===== src/rtl/pixel_stream_system.sv =====
// Input FIFO -> two-stage pixel core (pass / gray / invert / threshold) -> output FIFO, one clock.
// Optional statistics outputs (stall_cycles, frame_count) are built when PIXEL_STREAM_STATS_EN is defined.

module pixel_stream_fifo #(
  parameter int WIDTH = 24,
  parameter int DEPTH = 16
) (
  input  logic             clock,
  input  logic             reset,
  input  logic             wr_en,
  input  logic [WIDTH-1:0] din,
  input  logic             rd_en,
  output logic [WIDTH-1:0] dout,
  output logic             full,
  output logic             empty
);
  localparam int AW = $clog2(DEPTH);

  logic [WIDTH-1:0] mem [DEPTH];
  logic [AW:0]      wr_ptr;
  logic [AW:0]      rd_ptr;
  logic             do_wr;
  logic             do_rd;

  assign empty = (wr_ptr == rd_ptr);
  assign full  = (wr_ptr[AW] != rd_ptr[AW]) && (wr_ptr[AW-1:0] == rd_ptr[AW-1:0]);
  assign do_rd = rd_en && !empty;
  // A read at the same edge frees the head slot, so a write into a full FIFO still lands.
  assign do_wr = wr_en && (!full || do_rd);
  assign dout  = empty ? '0 : mem[rd_ptr[AW-1:0]];

  always_ff @(posedge clock or posedge reset) begin
    if (reset) begin
      wr_ptr <= '0;
      rd_ptr <= '0;
    end else begin
      if (do_wr) wr_ptr <= wr_ptr + 1'b1;
      if (do_rd) rd_ptr <= rd_ptr + 1'b1;
    end
  end

  always_ff @(posedge clock) begin
    if (do_wr) mem[wr_ptr[AW-1:0]] <= din;
  end
endmodule

module pixel_stream_system #(
  parameter int CHANNELS         = 3,
  parameter int CH_WIDTH         = 8,
  parameter int FIFO_BUFFER_SIZE = 16,
  parameter int FRAME_PIXELS     = 1024,
  parameter int THRESHOLD        = 128
) (
  input  logic                         clock,
  input  logic                         reset,
  input  logic [1:0]                   mode,
  input  logic                         fifo_in_wr_en,
  input  logic [CHANNELS*CH_WIDTH-1:0] fifo_in_din,
  output logic                         fifo_in_full,
  input  logic                         fifo_out_rd_en,
  output logic [CHANNELS*CH_WIDTH-1:0] fifo_out_dout,
  output logic                         fifo_out_empty,
  output logic                         frame_done,
  output logic [1:0]                   active_mode
`ifdef PIXEL_STREAM_STATS_EN
  ,
  output logic [31:0]                  stall_cycles,
  output logic [15:0]                  frame_count
`endif
);
  localparam int PW = CHANNELS * CH_WIDTH;
  localparam int SW = CH_WIDTH + 2;
  localparam int CW = (FRAME_PIXELS > 1) ? $clog2(FRAME_PIXELS) : 1;
  localparam logic [CW-1:0]       LAST     = CW'(FRAME_PIXELS - 1);
  localparam logic [CH_WIDTH-1:0] THRESH_L = CH_WIDTH'(THRESHOLD);

  typedef enum logic [1:0] {
    MODE_PASS   = 2'd0,
    MODE_GRAY   = 2'd1,
    MODE_INVERT = 2'd2,
    MODE_THRESH = 2'd3
  } mode_t;

  logic [PW-1:0]       in_dout;
  logic                in_empty;
  logic                in_rd;
  logic                out_full;
  logic                out_wr;
  logic                adv;

  logic                s1_valid;
  logic [PW-1:0]       s1_pix;
  mode_t               s1_mode;
  logic                s2_valid;
  logic [PW-1:0]       s2_pix;

  logic [CW-1:0]       in_count;
  logic [CW-1:0]       out_count;
  mode_t               active_mode_q;
  mode_t               pix_mode;

  logic [SW-1:0]       sum;
  logic [CH_WIDTH-1:0] gray;
  logic [PW-1:0]       result;

  pixel_stream_fifo #(.WIDTH(PW), .DEPTH(FIFO_BUFFER_SIZE)) u_fifo_in (
    .clock (clock),
    .reset (reset),
    .wr_en (fifo_in_wr_en),
    .din   (fifo_in_din),
    .rd_en (in_rd),
    .dout  (in_dout),
    .full  (fifo_in_full),
    .empty (in_empty)
  );

  pixel_stream_fifo #(.WIDTH(PW), .DEPTH(FIFO_BUFFER_SIZE)) u_fifo_out (
    .clock (clock),
    .reset (reset),
    .wr_en (out_wr),
    .din   (s2_pix),
    .rd_en (fifo_out_rd_en),
    .dout  (fifo_out_dout),
    .full  (out_full),
    .empty (fifo_out_empty)
  );

  assign adv         = !s2_valid || !out_full;
  assign in_rd       = !in_empty && adv;
  assign out_wr      = s2_valid && !out_full;
  assign active_mode = active_mode_q;
  // The first pixel of a frame takes the live mode; the rest of the frame reuses the latched one.
  assign pix_mode    = (in_count == '0) ? mode_t'(mode) : active_mode_q;

  always_comb begin
    sum    = '0;
    result = s1_pix;
    for (int c = 0; c < CHANNELS; c++) begin
      sum = sum + SW'(s1_pix[c*CH_WIDTH +: CH_WIDTH]);
    end
    gray = CH_WIDTH'(sum / SW'(CHANNELS));
    case (s1_mode)
      MODE_PASS:   result = s1_pix;
      MODE_GRAY: begin
        for (int c = 0; c < CHANNELS; c++) result[c*CH_WIDTH +: CH_WIDTH] = gray;
      end
      MODE_INVERT: result = ~s1_pix;
      MODE_THRESH: begin
        for (int c = 0; c < CHANNELS; c++) result[c*CH_WIDTH +: CH_WIDTH] = {CH_WIDTH{gray >= THRESH_L}};
      end
    endcase
  end

  always_ff @(posedge clock or posedge reset) begin
    if (reset) begin
      s1_valid <= 1'b0;
      s1_pix   <= '0;
      s1_mode  <= MODE_PASS;
      s2_valid <= 1'b0;
      s2_pix   <= '0;
    end else if (adv) begin
      s1_valid <= in_rd;
      s1_pix   <= in_dout;
      s1_mode  <= pix_mode;
      s2_valid <= s1_valid;
      s2_pix   <= result;
    end
  end

  always_ff @(posedge clock or posedge reset) begin
    if (reset) begin
      in_count      <= '0;
      out_count     <= '0;
      active_mode_q <= MODE_PASS;
      frame_done    <= 1'b0;
    end else begin
      frame_done <= out_wr && (out_count == LAST);
      if (in_rd) begin
        in_count <= (in_count == LAST) ? '0 : in_count + 1'b1;
        if (in_count == '0) active_mode_q <= mode_t'(mode);
      end
      if (out_wr) begin
        out_count <= (out_count == LAST) ? '0 : out_count + 1'b1;
      end
    end
  end

`ifdef PIXEL_STREAM_STATS_EN
  always_ff @(posedge clock or posedge reset) begin
    if (reset) begin
      stall_cycles <= '0;
      frame_count  <= '0;
    end else begin
      if (s2_valid && out_full && (stall_cycles != '1)) stall_cycles <= stall_cycles + 32'd1;
      if (frame_done) frame_count <= frame_count + 16'd1;
    end
  end
`endif
endmodule


===== config.mk =====
export PLATFORM = asap7
export DESIGN_NAME = pixel_stream_system
export DESIGN_NICKNAME = d
export VERILOG_FILES = /design/src/rtl/pixel_stream_system.sv
export SDC_FILE = /design/constraint.sdc
export NUM_CORES = 1
export LEC_CHECK = 0
export BUFFER_PORTS_ARGS = -buffer_cell BUFx4_ASAP7_75t_R
export CORE_MARGIN = 1
export CORE_UTILIZATION = 65
export CORNER = BC
export DETAILED_ROUTE_END_ITERATION = 7
export PLACE_DENSITY_LB_ADDON = 0.1
export SLEW_MARGIN = 0
export SYNTH_ARGS = -nofsm -noshare
export SYNTH_HDL_FRONTEND = slang
export SYNTH_SLANG_ARGS = --single-unit

===== constraint.sdc =====
# times in ps, capacitances in fF
create_clock -name clock -period 1065 [get_ports clock]
set_input_delay 213 -clock clock [delete_from_list [all_inputs] [get_ports clock]]
set_output_delay 213 -clock clock [all_outputs]
set_load 2 [all_outputs]

# == Yosys cells after proc, flatten, opt, wreduce, memory -nomap -nowiden ==
# Memories as Yosys holds them, arrays and structs flattened.
# Index checks and enable logic that the tools add are counted.
# op_classes
n_addsub,8
mul,0
n_div,1
order_cmp,1
n_eq_ne,11
shift,0
muxes,10
n_bitwise,1
n_reduce_logical,19
# ops
operator,count
$pmux 24 s4,1
$mux 24,2
$not 24->24,1
$add 10x1->10 const B,2
$add 5x1->5 const B,4
$eq 10x10->1 const B,2
$mux 10,2
$add 9x8->10,1
$div 10x2->10 const B,1
$eq 5x5->1,2
$logic_not 10->1,1
$add 8x8->9,1
$logic_and 1x1->1,9
$eq 4x4->1,2
$ge 8x8->1 const B,1
$logic_not 1->1,5
$eq 2x2->1 const B,2
$mux 1,4
$logic_or 1x1->1,3
$eq 2x1->1 const B,1
$logic_not 2->1,1
$mux 2,1
$ne 1x1->1,2
# totals
regBits,95
latchBits,0
ram_bits,768
mem_bits_ro,0
in_bits,30
out_inout_bits,29
word_cells,66
memories,2
# memory_table
name,words,word_bits,read_ports,rd_clocked_by_memory_dff,write_ports,line,text
u_fifo_in.mem,16,24,1,0,1,19,logic [WIDTH-1:0] mem [DEPTH];
u_fifo_out.mem,16,24,1,0,1,19,

# == Longest topological paths before layout ==
# Gate-level depths: netlist (run 1).
# depth
depth_word,10
mapped_depth,17
ltp_nobuf,16

# == Hierarchy ==
# Synthesis (run 1) repeated with hierarchy kept, for this count alone.
# hier_totals
cells_unflattened,4670
hier_area_um2,617.828
# modules_own_cells
module,n_inst,cells_each,area_per_inst_um2,seq_area_each_um2
pixel_stream_fifo at u_fifo_in,1,2076,273.054,115.765
pixel_stream_fifo at u_fifo_out,1,2076,270.284,115.765
pixel_stream_system,1,518,74.489,28.431

# == Least setup slack after synthesis (run 1) ==
# OpenSTA, ideal clock, no wires.
# synth_timing
path_type,reg-to-reg
start,register s1_pix[9]
end,register s2_pix[0]
setup_ps,14.7
t_arrival_ps,436.4
required_ps,1050.3
setup_slack_ps,613.9
stages_incl_launch_ff,17
n_path_buf,2
synth_period_minus_slack_ps,451.1
path_cell_list,DFFASRHQNx1 > FAx1 > BUFx2 > AND2x2 > FAx1 > AO21x1 > AO221x1 > NAND2x1 > XNOR2x2 > BUFx3 > OR4x1 > NAND2x1 > AOI221x1 > NAND2x1 > OA211x2 > OA21x2 > OA31x2
# synth_via
elab_chain_len,5
# synth_lines
element,line,text
from (decl),92,logic [PW-1:0] s1_pix;
from (signal assigned),163,s1_pix <= in_dout;
$add 8x8->9 *,139,sum = sum + SW'(s1_pix[c*CH_WIDTH +: CH_WIDTH]);
$add 9x8->10 *,139,
$div 10x2->10 *,141,gray = CH_WIDTH'(sum / SW'(CHANNELS));
$ge 8x8->1,149,for (int c = 0; c < CHANNELS; c++) result[c*CH_WIDTH +: CH_WIDTH] = {CH_WIDTH{gray >= THRESH_L}};
$pmux 24 s4 *,142,case (s1_mode)
to (signal assigned),166,s2_pix <= result;
to (decl),95,logic [PW-1:0] s2_pix;
# Every way passes the cells marked *; elsewhere a longest branch is shown, timed or not.
# A chain may end at the register's enable or synchronous reset.

# == Worst setup path after layout (run 1) ==
# layout_timing
start,register u_fifo_out.rd_ptr[0]
end,output port fifo_out_dout[7]
# layout_via
elab_chain_len,2
elab_cells_between_ends,3
classes_between,eq/ne (1); mux (1); memory (1)
# layout_lines
element,line,text
from (decl),21,logic [AW:0] rd_ptr;
from (signal assigned),38,if (do_rd) rd_ptr <= rd_ptr + 1'b1;
$mem_v2 16x24 / $eq 5x5->1 (equally long branches),--,
$mux 24 *,30,assign dout = empty ? '0 : mem[rd_ptr[AW-1:0]];
to (decl),61,"output logic [CHANNELS*CH_WIDTH-1:0] fifo_out_dout,"
# Marked as above.

==> results of run 1 <==
sequential cells by signal, summed over array words and instances, names as in the netlist, 5 cells and up:
name	flops
in_count	10
u_fifo_out.rd_ptr	5
out_count	10
s1_pix	24
s2_pix	24
u_fifo_out.wr_ptr	5
u_fifo_out.mem	384
u_fifo_in.rd_ptr	5
u_fifo_in.wr_ptr	5
u_fifo_in.mem	384
cells by family after synthesis:
logic type                 after synthesis  share of synthesized area, %
AOI/OAI and AO/OA                     1339                          23.2
xor gates and xnor gates                80                          2.08
adders and majority gates               15                         0.426
buffers and inverters                  882                          8.39
DFF                                    863                          42.2
other                                    1                       0.00709
and+or+nand+nor                       1660                          23.7
metal layers:
layer | vias up | global-route usage, % | part of all wire (%)
M2 | 22331 | 32.6 | 37
M7 | - | 0.0311 | 0.023
M1 | 15479 | - | -
M6 | 2 | 0.0115 | 0
M5 | 2 | 1.89 | 1.6
M4 | 161 | 1.70 | 8.6
M3 | 2270 | 30.7 | 52
worst reg2reg max path: cells and delay by family (launching register included):
kind	cells	stage delay [ps]
AOI/OAI and AO/OA	1	50
xor gates and xnor gates	1	41
buffers and inverters	1	81
DFF	1	129
and+or+nand+nor	4	243
path summary, 6_finish.rpt:
| check | start | end | cells past startpoint |
|---|---|---|---|
| min in group asynchronous | reset | out_count[1]$_DFFE_PP0P_ | 2 |
| max reg2reg | u_fifo_out.rd_ptr[2]$_DFFE_PP0P_ | u_fifo_out.mem[0][22]$_DFFE_PP_ | 7 |
| max in group asynchronous | reset | in_count[9]$_DFFE_PP0P_ | 3 |
| min reg2reg | s1_valid$_DFFE_PP0P_ | s2_valid$_DFFE_PP0P_ | 1 |
| min | s1_valid$_DFFE_PP0P_ | s2_valid$_DFFE_PP0P_ | 1 |
| max | u_fifo_out.rd_ptr[0]$_DFFE_PP0P_ | fifo_out_dout[7] | 7 |
cell type report:
| type | count | area, um^2 |
|---|---|---|
| fill | 4948 | 311 |
| multi-input combinational | 3094 | 305 |
| sequential | 863 | 260 |
| inverter | 444 | 19.5 |
| clock buffer | 68 | 18.0 |
| timing repair buffer | 106 | 10.3 |
| tap | 283 | 8.25 |
| tie | 95 | 4.16 |
| clock inverter | 12 | 1.21 |
through the flow:
| stage | cell area (um^2) | instances | utilization [%] | worst slack (ps) |
|---|---|---|---|---|
| 6_report | 626 | 4965 | 66.8 | 351 |
| 2_1_floorplan | 621 | 4934 | - | 614 |
| 5_1_grt | 626 | 4965 | 66.8 | 345 |
| 4_1_cts | 626 | 4965 | 66.8 | 364 |
| 3_3_place_gp | 607 | 4885 | 64.8 | 454 |
| 3_5_place_dp | 607 | 4885 | 64.8 | 449 |
placed cells by master (no fill, tap or decap), drive strengths merged, types with 4 or more instances in the layout:
cell type / synthesis / routed
OR4: 6 / 6
TIEHI: 1 / 95
AO21: 406 / 406
AOI21: 206 / 206
AO221: 7 / 7
AND4: 12 / 12
AND3: 221 / 221
XNOR2: 44 / 44
NAND2: 610 / 610
OR2: 21 / 21
MAJ: 6 / 6
INV: 444 / 455
OA21: 257 / 257
DFFHQN: 768 / 768
XOR2: 36 / 36
FA: 9 / 9
OAI21: 13 / 13
NOR2: 430 / 430
OA211: 392 / 392
AND2: 131 / 131
DFFASRHQN: 95 / 95
BUF: 438 / 174
AOI22: 10 / 10
OA31: 4 / 4
OAI22: 24 / 24
OA22: 5 / 5
AO22: 4 / 4
OR3: 223 / 223
==> reports/metrics.yaml, run 1 <==
cts_buffers: 44
cpPeakStageDelay_ps: 116
syn_inst: 4840
vias_per_cell: 8.11
yosysSeqAreaShare_pct: 42.2
portBuffers: 58
drive_above_1_share_pct: 23.5
hpwl_mm: 7.52
fin_nets: 4687
htree_num_levels: 2
grt_pass1_wl_mm: 19.2
io_pins: 59
synthMostInstantiatedCell: "DFFHQNx1"
drc: 0
cts_tree: "done"
worstSetupEndpointType: "output port"
timing.hold.ws_ps: 35.7
ys_warn_count: 1
worstPathArrival_ps: 501
violations: "max-slew violations"
tightest_slew_ps: 383
cts.sinks: 863
hold_path.class: "reg -> reg"
critPathTopFamily: "flip-flops"
cp.required_ps: 852
yosys.area.top_type: "DFFHQNx1"
synth-main-ff-cell: "DFFHQNx1"
rsz0062_at_grt: "false"
initialDrtViolationCount: 1014
grt_usage_pct: 13.9
wl_m3_mm: 6.70
yosys-top-cells-area: "DFFHQNx1 (36%), NAND2x1 (8.7%), OA211x2 (7.4%), NOR2x1 (6.1%), DFFASRHQNx1 (5.8%)"
path_max_fanout: 137
startpoint_type: "flop"
rrSetupSlack_ps: 512
initial_core_util_pct: 65.8
hold_viol_final: 0
grt-ovfl-total: 0
rows: 113
hold_buffers: 0
die_area_um2: 1080
ant_nets: 0
timing.final.crit_share_pct: 67.0
firstDrtPassIters: 4
fmax_mhz: 1400
synth_area_um2: 617
path_buf_inv: 2
cp_cell_sequence: "BUFx6f > NAND2x1 > OA211x2 > OR3x1 > AND3x1 > OA21x2 > BUFx4"
routed_wl_mm: 12.8
final.setup.tns_ps: 0
synth-async-reset-ratio_pct: 11.0
wl_m2_mm: 4.77
yosys.cell_types.count: 48
drv_slew: 136
yosysTopAreaCellShare_pct: 36.3
die_y_um: 32.8
synthTopCellsByCount: "DFFHQNx1 (768), NAND2x1 (610), INVx1 (442)"
critical_path_class: "reg -> out"
vias: 40245
gp_congestion: 0.567
postCtsResizedCells: 0
core-area_um2: 937
cts.clk_slew.worst_paths_ps: 14
cts_root_buf: "BUFx8"
ys_ff_latch: 863
clockBufferDepth: 3
relSlewSlack_pct: -19.7
grt_pass1_vias: 34584
die_w_um: 32.8
clock_latency_ps: 81
area_delta_synth_final_pct: 1.57
postCtsSetupBuffers: 0
status: "finished, violations left"
setup_violations: 0
crit_path_top_delay_cell: "DFFASRHQNx1"
skew_ps: 9.45
grt_max_degree: 138
syn_area_per_cell_um2: 0.127
wl_m4_mm: 1.09
diodes: 0
wire_per_inst_um: 2.57
period_minus_slack_ps: 714
drv_cap: 0
Power of run 1 is not shown: default switching activity piles up to over one toggle a cycle in this logic, so the estimate is an artifact.
==> run 2, diff against run 1 <==
ABC_AREA = 1   (was unset)
CORE_UTILIZATION = 63   (was 65)
clock period = 669 ps   (was 1065 ps; I/O delays follow)
==> run 2 against run 1 <==
Critical endpoint is now fifo_out_dout[8]. Utilization shrank 2.0 points. Count of clock-buffer cells in the layout increased by 7. Wire length rose by 0.57%. Highest routed layer is now M5. First-iteration DRC count rose by 0.89%. Global-route usage is 0.20 points higher. Die area up 0.64%. Setup slack got worse by 290 ps. Synthesized cell count down 3.3%. Clock skew rose by 0.72 ps. Critical path type unchanged. The flow now finishes without violations.
==> reports/metrics.yaml, run 2 <==
status: "finished clean"
hold_path.class: "reg -> reg"
hpwl_mm: 7.61  # +1.2%
worstPathArrival_ps: 470  # -30 ps
grt_pass1_wl_mm: 19.6  # +2.3%
die_area_um2: 1080  # +0.64%
fin_nets: 4555  # -2.8%
cts_tree: "done"
synth_xor_area_share_pct: 1.63  # -0.46 points
yosysSeqAreaShare_pct: 43.2  # +1.0 points
syn_area_per_cell_um2: 0.129  # +0.94%
tightest_slew_ps: 256  # -127 ps
startpoint_type: "flop"
cts_buffers: 45  # +2.3%
postCtsResizedCells: 0  # unchanged
yosys-top-cells-area: "DFFHQNx1 (37%), AO21x1 (18%), OAI21x1 (8.0%), NOR2x1 (6.2%), DFFASRHQNx1 (6.0%)"
portBuffers: 58  # unchanged
synth_comb_area_leader: "compound AO/OA/AOI/OAI gates"
firstDrtPassIters: 4  # unchanged
fin_ws_ps: 64.7  # -286 ps
cts.sinks: 863  # unchanged
io_pins: 59  # unchanged
area_delta_synth_final_pct: 2.27
relSlewSlack_pct: 19.9  # +40 points
crit_path_start: "u_fifo_out.rd_ptr[1]$_DFFE_PP0P_"
rrSetupSlack_ps: 129  # -383 ps
rsz0062_at_grt: "false"
drive_above_1_share_pct: 14.2  # -9.3 points
wire_per_inst_um: 2.66  # +3.2%
fmax_mhz: 1650
cts_root_buf: "BUFx8"
cp-endpoint: "fifo_out_dout[8]"
ys_ff_latch: 863  # unchanged
synthMostInstantiatedCell: "AO21x1"
drv_cap: 0  # unchanged
setup_violations: 0  # unchanged
grt_pass1_vias: 36007  # +4.1%
final_common_cell: "AO21x1"
synth-main-ff-cell: "DFFHQNx1"
hold_buffers: 0  # unchanged
die_w_um: 32.9  # +0.32%
ys_warn_count: 1  # unchanged
skew_ps: 10.2  # +0.720 ps
yosys.cell_types.count: 35  # -27%
ant_nets: 0  # unchanged
hold_viol_final: 0  # unchanged
clock_latency_ps: 82  # about the same
core-area_um2: 949  # +1.2%
reg2reg_to: "s2_pix[8]$_DFFE_PP0P_"
cp.required_ps: 535  # -317 ps
synthAdderAreaFrac_pct: 0.305  # -0.12 points
dp_slack_ps: 142  # -307 ps
final.setup.tns_ps: 0  # unchanged
cts.clk_slew.worst_paths_ps: 15  # about the same
path_max_fanout: 76  # -45%
htree_num_levels: 2  # unchanged
die_y_um: 32.9  # +0.32%
diodes: 0  # unchanged
yosysTopAreaCellShare_pct: 37.2  # +0.90 points
synth_area_um2: 602  # -2.4%
synth-async-reset-ratio_pct: 11.0  # unchanged
r2r-start: "s1_pix[9]$_DFFE_PP0P_"
synth_compound_area_share_pct: 35.6  # +12 points
routed_wl_mm: 12.8  # +0.57%
layout_common_cells: "AO21x1 (1209), DFFHQNx1 (768), INVx1 (484), NOR2x1 (419), OAI21x1 (415)"
synth_simple_gate_area_share_pct: 10.4  # -13 points
initialDrtViolationCount: 1023  # +0.89%
grt_usage_pct: 14.1  # +0.20 points
postCtsSetupBuffers: 0  # unchanged
synthTopCellsByCount: "AO21x1 (1209), DFFHQNx1 (768), INVx1 (488)"
vias: 40321  # +0.19%
grt-ovfl-total: 0  # unchanged
clockBufferDepth: 3  # unchanged
vias_per_cell: 8.33  # +2.8%
drc: 0  # unchanged
initial_core_util_pct: 63.4  # -2.4 points
yosys.area.top_type: "DFFHQNx1"
timing.final.crit_share_pct: 90.3
worstSetupEndpointType: "output port"
grt_max_degree: 117  # -15%
gp_congestion: 0.573  # +1.1%
ff2ff_path_depth: 26  # +19
critical_path_class: "reg -> out"
rows: 114  # +0.88%
drv_slew: 0  # -100%
period_minus_slack_ps: 604
syn_inst: 4679  # -3.3%
-- run 2: changes by cell type after synthesis, moves of 61 or more --
cell,before,now
OA211x2,392,13
AOI21x1,206,54
OAI21x1,13,415
OR3x1,223,9
AND2x2,131,70
NAND2x1,610,125
AO221x1,6,86
AND3x1,220,8
AO21x1,406,1209
-- run 2: cells by family after synthesis --
family                     Yosys count
AOI/OAI and AO/OA                 2126
DFF                                863
buffers and inverters              929
xor gates and xnor gates            61
adders and majority gates            9
and+or+nand+nor                    690
other                                1
-- run 2: worst min-delay path by stage --
| stage | startpoint | endpoint | slack (ps) | cells after the start |
|---|---|---|---|---|
| floorplan | in_count[8]$_DFFE_PP0P_ | in_count[8]$_DFFE_PP0P_ | 38 | 1 |
| global route | s1_valid$_DFFE_PP0P_ | s2_valid$_DFFE_PP0P_ | 39 | 1 |
| global placement | in_count[8]$_DFFE_PP0P_ | in_count[8]$_DFFE_PP0P_ | 40 | 1 |
| detailed placement | in_count[8]$_DFFE_PP0P_ | in_count[8]$_DFFE_PP0P_ | 40 | 1 |
| CTS | s1_valid$_DFFE_PP0P_ | s2_valid$_DFFE_PP0P_ | 37 | 1 |
| finish | s1_valid$_DFFE_PP0P_ | s2_valid$_DFFE_PP0P_ | 38 | 1 |
-- run 2: layer usage --
layer	GRT usage (%)	share of wire (%)	wire, um	up-vias
M7	0	0	0	-
M6	0	0	0	0
M5	1.42	1.3	166	0
M4	1.82	9.5	1230	166
M3	31.1	52	6670	2314
M2	33.7	37	4780	22572
M1	-	-	-	15269
-- run 2: cell type report --
cell class | instances | area, um^2
fillers | 4998 | 334
multi-input cells | 2886 | 289
flip-flops and latches | 863 | 260
inverters | 499 | 22.1
clock buffers | 75 | 18.3
repair buffers | 126 | 12.5
well taps | 286 | 8.34
tie cells | 95 | 4.16
clock inverters | 8 | 1.25
-- run 2: critical path: stages (launching register included) --
cell	delay, ps
DFFASRHQNx1	43
BUFx3	51
INVx2	102
BUFx3	55
AO21x1	22
AO21x1	16
AND2x2	14
AO32x1	24
AOI21x1	10
BUFx4	22
-- run 2: through the flow --
| step | instance area, um^2 | instances | util, % | hold slack [ps] |
|---|---|---|---|---|
| 2_1_floorplan | 606 | 4773 | - | 38.3 |
| 3_3_place_gp | 596 | 4755 | 62.8 | 40.0 |
| 3_5_place_dp | 596 | 4755 | 62.8 | 40.0 |
| 4_1_cts | 615 | 4838 | 64.8 | 37.3 |
| 5_1_grt | 615 | 4838 | 64.8 | 39.2 |
| 6_report | 615 | 4838 | 64.8 | 38.0 |
Power of run 2 is left out for the same reason.
==> run 3, diff against run 2 <==
CORE_UTILIZATION = 60   (was 63)
==> run 3 against run 2 <==
The flow now finishes with violations (max-slew violations). Fmax increased by 1.5%. Non-clock buffer count shrank 13. Die area rose by 4.7%. Via count grew 0.33%. Sequential cell count unchanged. Sequential share of layout area hardly changed. Wire length up 2.0%. Final area rose by 0.11%. Count of clock-buffer cells in the layout fell by 3. Worst hold slack improved by 1.8 ps.
==> reports/metrics.yaml, run 3 (synthesis gave the netlist of run 2 again) <==
skew_ps: 8.77  # -1.40 ps
setup_violations: 0  # unchanged
final.setup.tns_ps: 0  # unchanged
hold_viol_final: 0  # unchanged
drive_above_1_share_pct: 14.1  # -0.095 points
cts.sinks: 863  # unchanged
path_max_fanout: 114  # +50%
cp.required_ps: 535  # about the same
period_minus_slack_ps: 595  # -9.00 ps
htree_num_levels: 2  # unchanged
violations: "max-slew violations"
initialDrtViolationCount: 961  # -6.1%
rows: 116  # +1.8%
fin_nets: 4542  # -0.29%
grt-ovfl-total: 0  # unchanged
core-area_um2: 989  # +4.2%
postCtsResizedCells: 0  # unchanged
routed_wl_mm: 13.1  # +2.0%
initial_core_util_pct: 60.8  # -2.6 points
ant_nets: 0  # unchanged
r2r-start: "s1_pix[9]$_DFFE_PP0P_"
ff2ff_path_depth: 26  # unchanged
drv_slew: 51  # +51
wire_per_inst_um: 2.71  # +2.1%
die_area_um2: 1130  # +4.7%
clockBufferDepth: 3  # unchanged
postCtsSetupBuffers: 0  # unchanged
grt_usage_pct: 13.5  # -0.52 points
startpoint_type: "flop"
grt_max_degree: 115  # -1.7%
drc: 0  # unchanged
grt_pass1_wl_mm: 19.9  # +1.6%
timing.final.crit_share_pct: 89.0  # -1.3 points
final_common_cell: "AO21x1"
num-fill-cells: 5402  # +8.1%
drv_cap: 0  # unchanged
grt_pass1_vias: 36016  # +0.025%
portBuffers: 58  # unchanged
die_w_um: 33.7  # +2.3%
worstPathArrival_ps: 461  # -9 ps
rrSetupSlack_ps: 132  # +3 ps
tightest_slew_ps: 387  # +131 ps
hold_depth: 1  # unchanged
critical_path_class: "reg -> out"
clock_latency_ps: 80  # -2 ps
vias_per_cell: 8.37  # +0.47%
cts_tree: "done"
worstSetupEndpointType: "output port"
reg2reg_to: "s2_pix[8]$_DFFE_PP0P_"
hold_path.class: "reg -> reg"
hp-start: "s1_valid$_DFFE_PP0P_"
firstDrtPassIters: 4  # unchanged
cts_root_buf: "BUFx8"
cts.clk_slew.worst_paths_ps: 15  # about the same
hpwl_mm: 7.40  # -2.8%
wl_m2_mm: 4.85  # +1.4%
die_y_um: 33.7  # +2.3%
cts_buffers: 45  # unchanged
io_pins: 59  # unchanged
layout_common_cells: "AO21x1 (1209), DFFHQNx1 (768), INVx1 (484), NOR2x1 (419), OAI21x1 (415)"
hold_buffers: 0  # unchanged
wl_m3_mm: 6.87  # +2.9%
wl_m4_mm: 1.23  # about the same
status: "finished, violations left"
relSlewSlack_pct: -21.0  # -41 points
rsz0062_at_grt: "false"
gp_congestion: 0.564  # -1.7%
vias: 40453  # +0.33%
min_to: "s2_valid$_DFFE_PP0P_"
fmax_mhz: 1680  # +1.5%
area_delta_synth_final_pct: 2.38
diodes: 0  # unchanged
[run 3: changes by cell type in the layout (fill, tap and decap cells not counted), sizes merged]
| cell | previous run | this run |
|---|---|---|
| BUF | 201 | 185 |
| CKINVDC | 2 | 1 |
| INV | 505 | 510 |
[run 3: critical path, cell delays in order (launching register included)]
cell	delay [ps]
DFFASRHQNx1	60
BUFx6f	35
AO21x1	56
AO21x1	16
AND2x2	15
AO32x1	24
AO21x1	20
AOI21x1	12
BUFx4	23
[run 3: worst max-delay path by stage]
stage	start	endpoint	slack, ps	depth (start not counted)
3_5_place_dp	s1_pix[9]$_DFFE_PP0P_	s2_pix[0]$_DFFE_PP0P_	141	26
6_report	u_fifo_out.rd_ptr[0]$_DFFE_PP0P_	fifo_out_dout[9]	74	8
2_1_floorplan	s1_pix[9]$_DFFE_PP0P_	s2_pix[0]$_DFFE_PP0P_	174	26
4_1_cts	u_fifo_out.rd_ptr[1]$_DFFE_PP0P_	fifo_out_dout[20]	98	10
3_3_place_gp	s1_pix[9]$_DFFE_PP0P_	s2_pix[8]$_DFFE_PP0P_	150	26
5_1_grt	u_fifo_out.rd_ptr[1]$_DFFE_PP0P_	fifo_out_dout[20]	80	10
[run 3: routing by layer]
metal  share of wire, %  vias up  GRT usage [%]
M7                    0        -              0
M5                  1.2        0           1.29
M3                   52     2282           30.1
M2                   37    22765           32.1
M6                    0        0              0
M4                  9.4      163           1.83
M1                    -    15243              -
[run 3: layout make-up]
class | count | area [um^2] | share of cell area, %
multi-input cells | 2886 | 289 | 46.9
flip-flops and latches | 863 | 260 | 42.2
inverters | 499 | 22.1 | 3.59
clock buffers | 72 | 19.1 | 3.10
repair buffers | 113 | 11.8 | 1.91
well taps | 291 | 8.49 | 1.38
tie cells | 95 | 4.16 | 0.675
clock inverters | 12 | 1.31 | 0.213
[run 3: per-stage QoR]
step	utilization, %	instance area, um^2	cells	setup slack (ps)	hold WS, ps
2_1_floorplan	-	606	4773	174	38.3
3_3_place_gp	60.2	595	4746	150	39.5
3_5_place_dp	60.2	595	4746	141	39.9
4_1_cts	62.2	616	4830	97.8	40.0
5_1_grt	62.3	616	4831	80.1	41.3
6_report	62.3	616	4831	73.7	39.8
Power of run 3 is left out for the same reason.
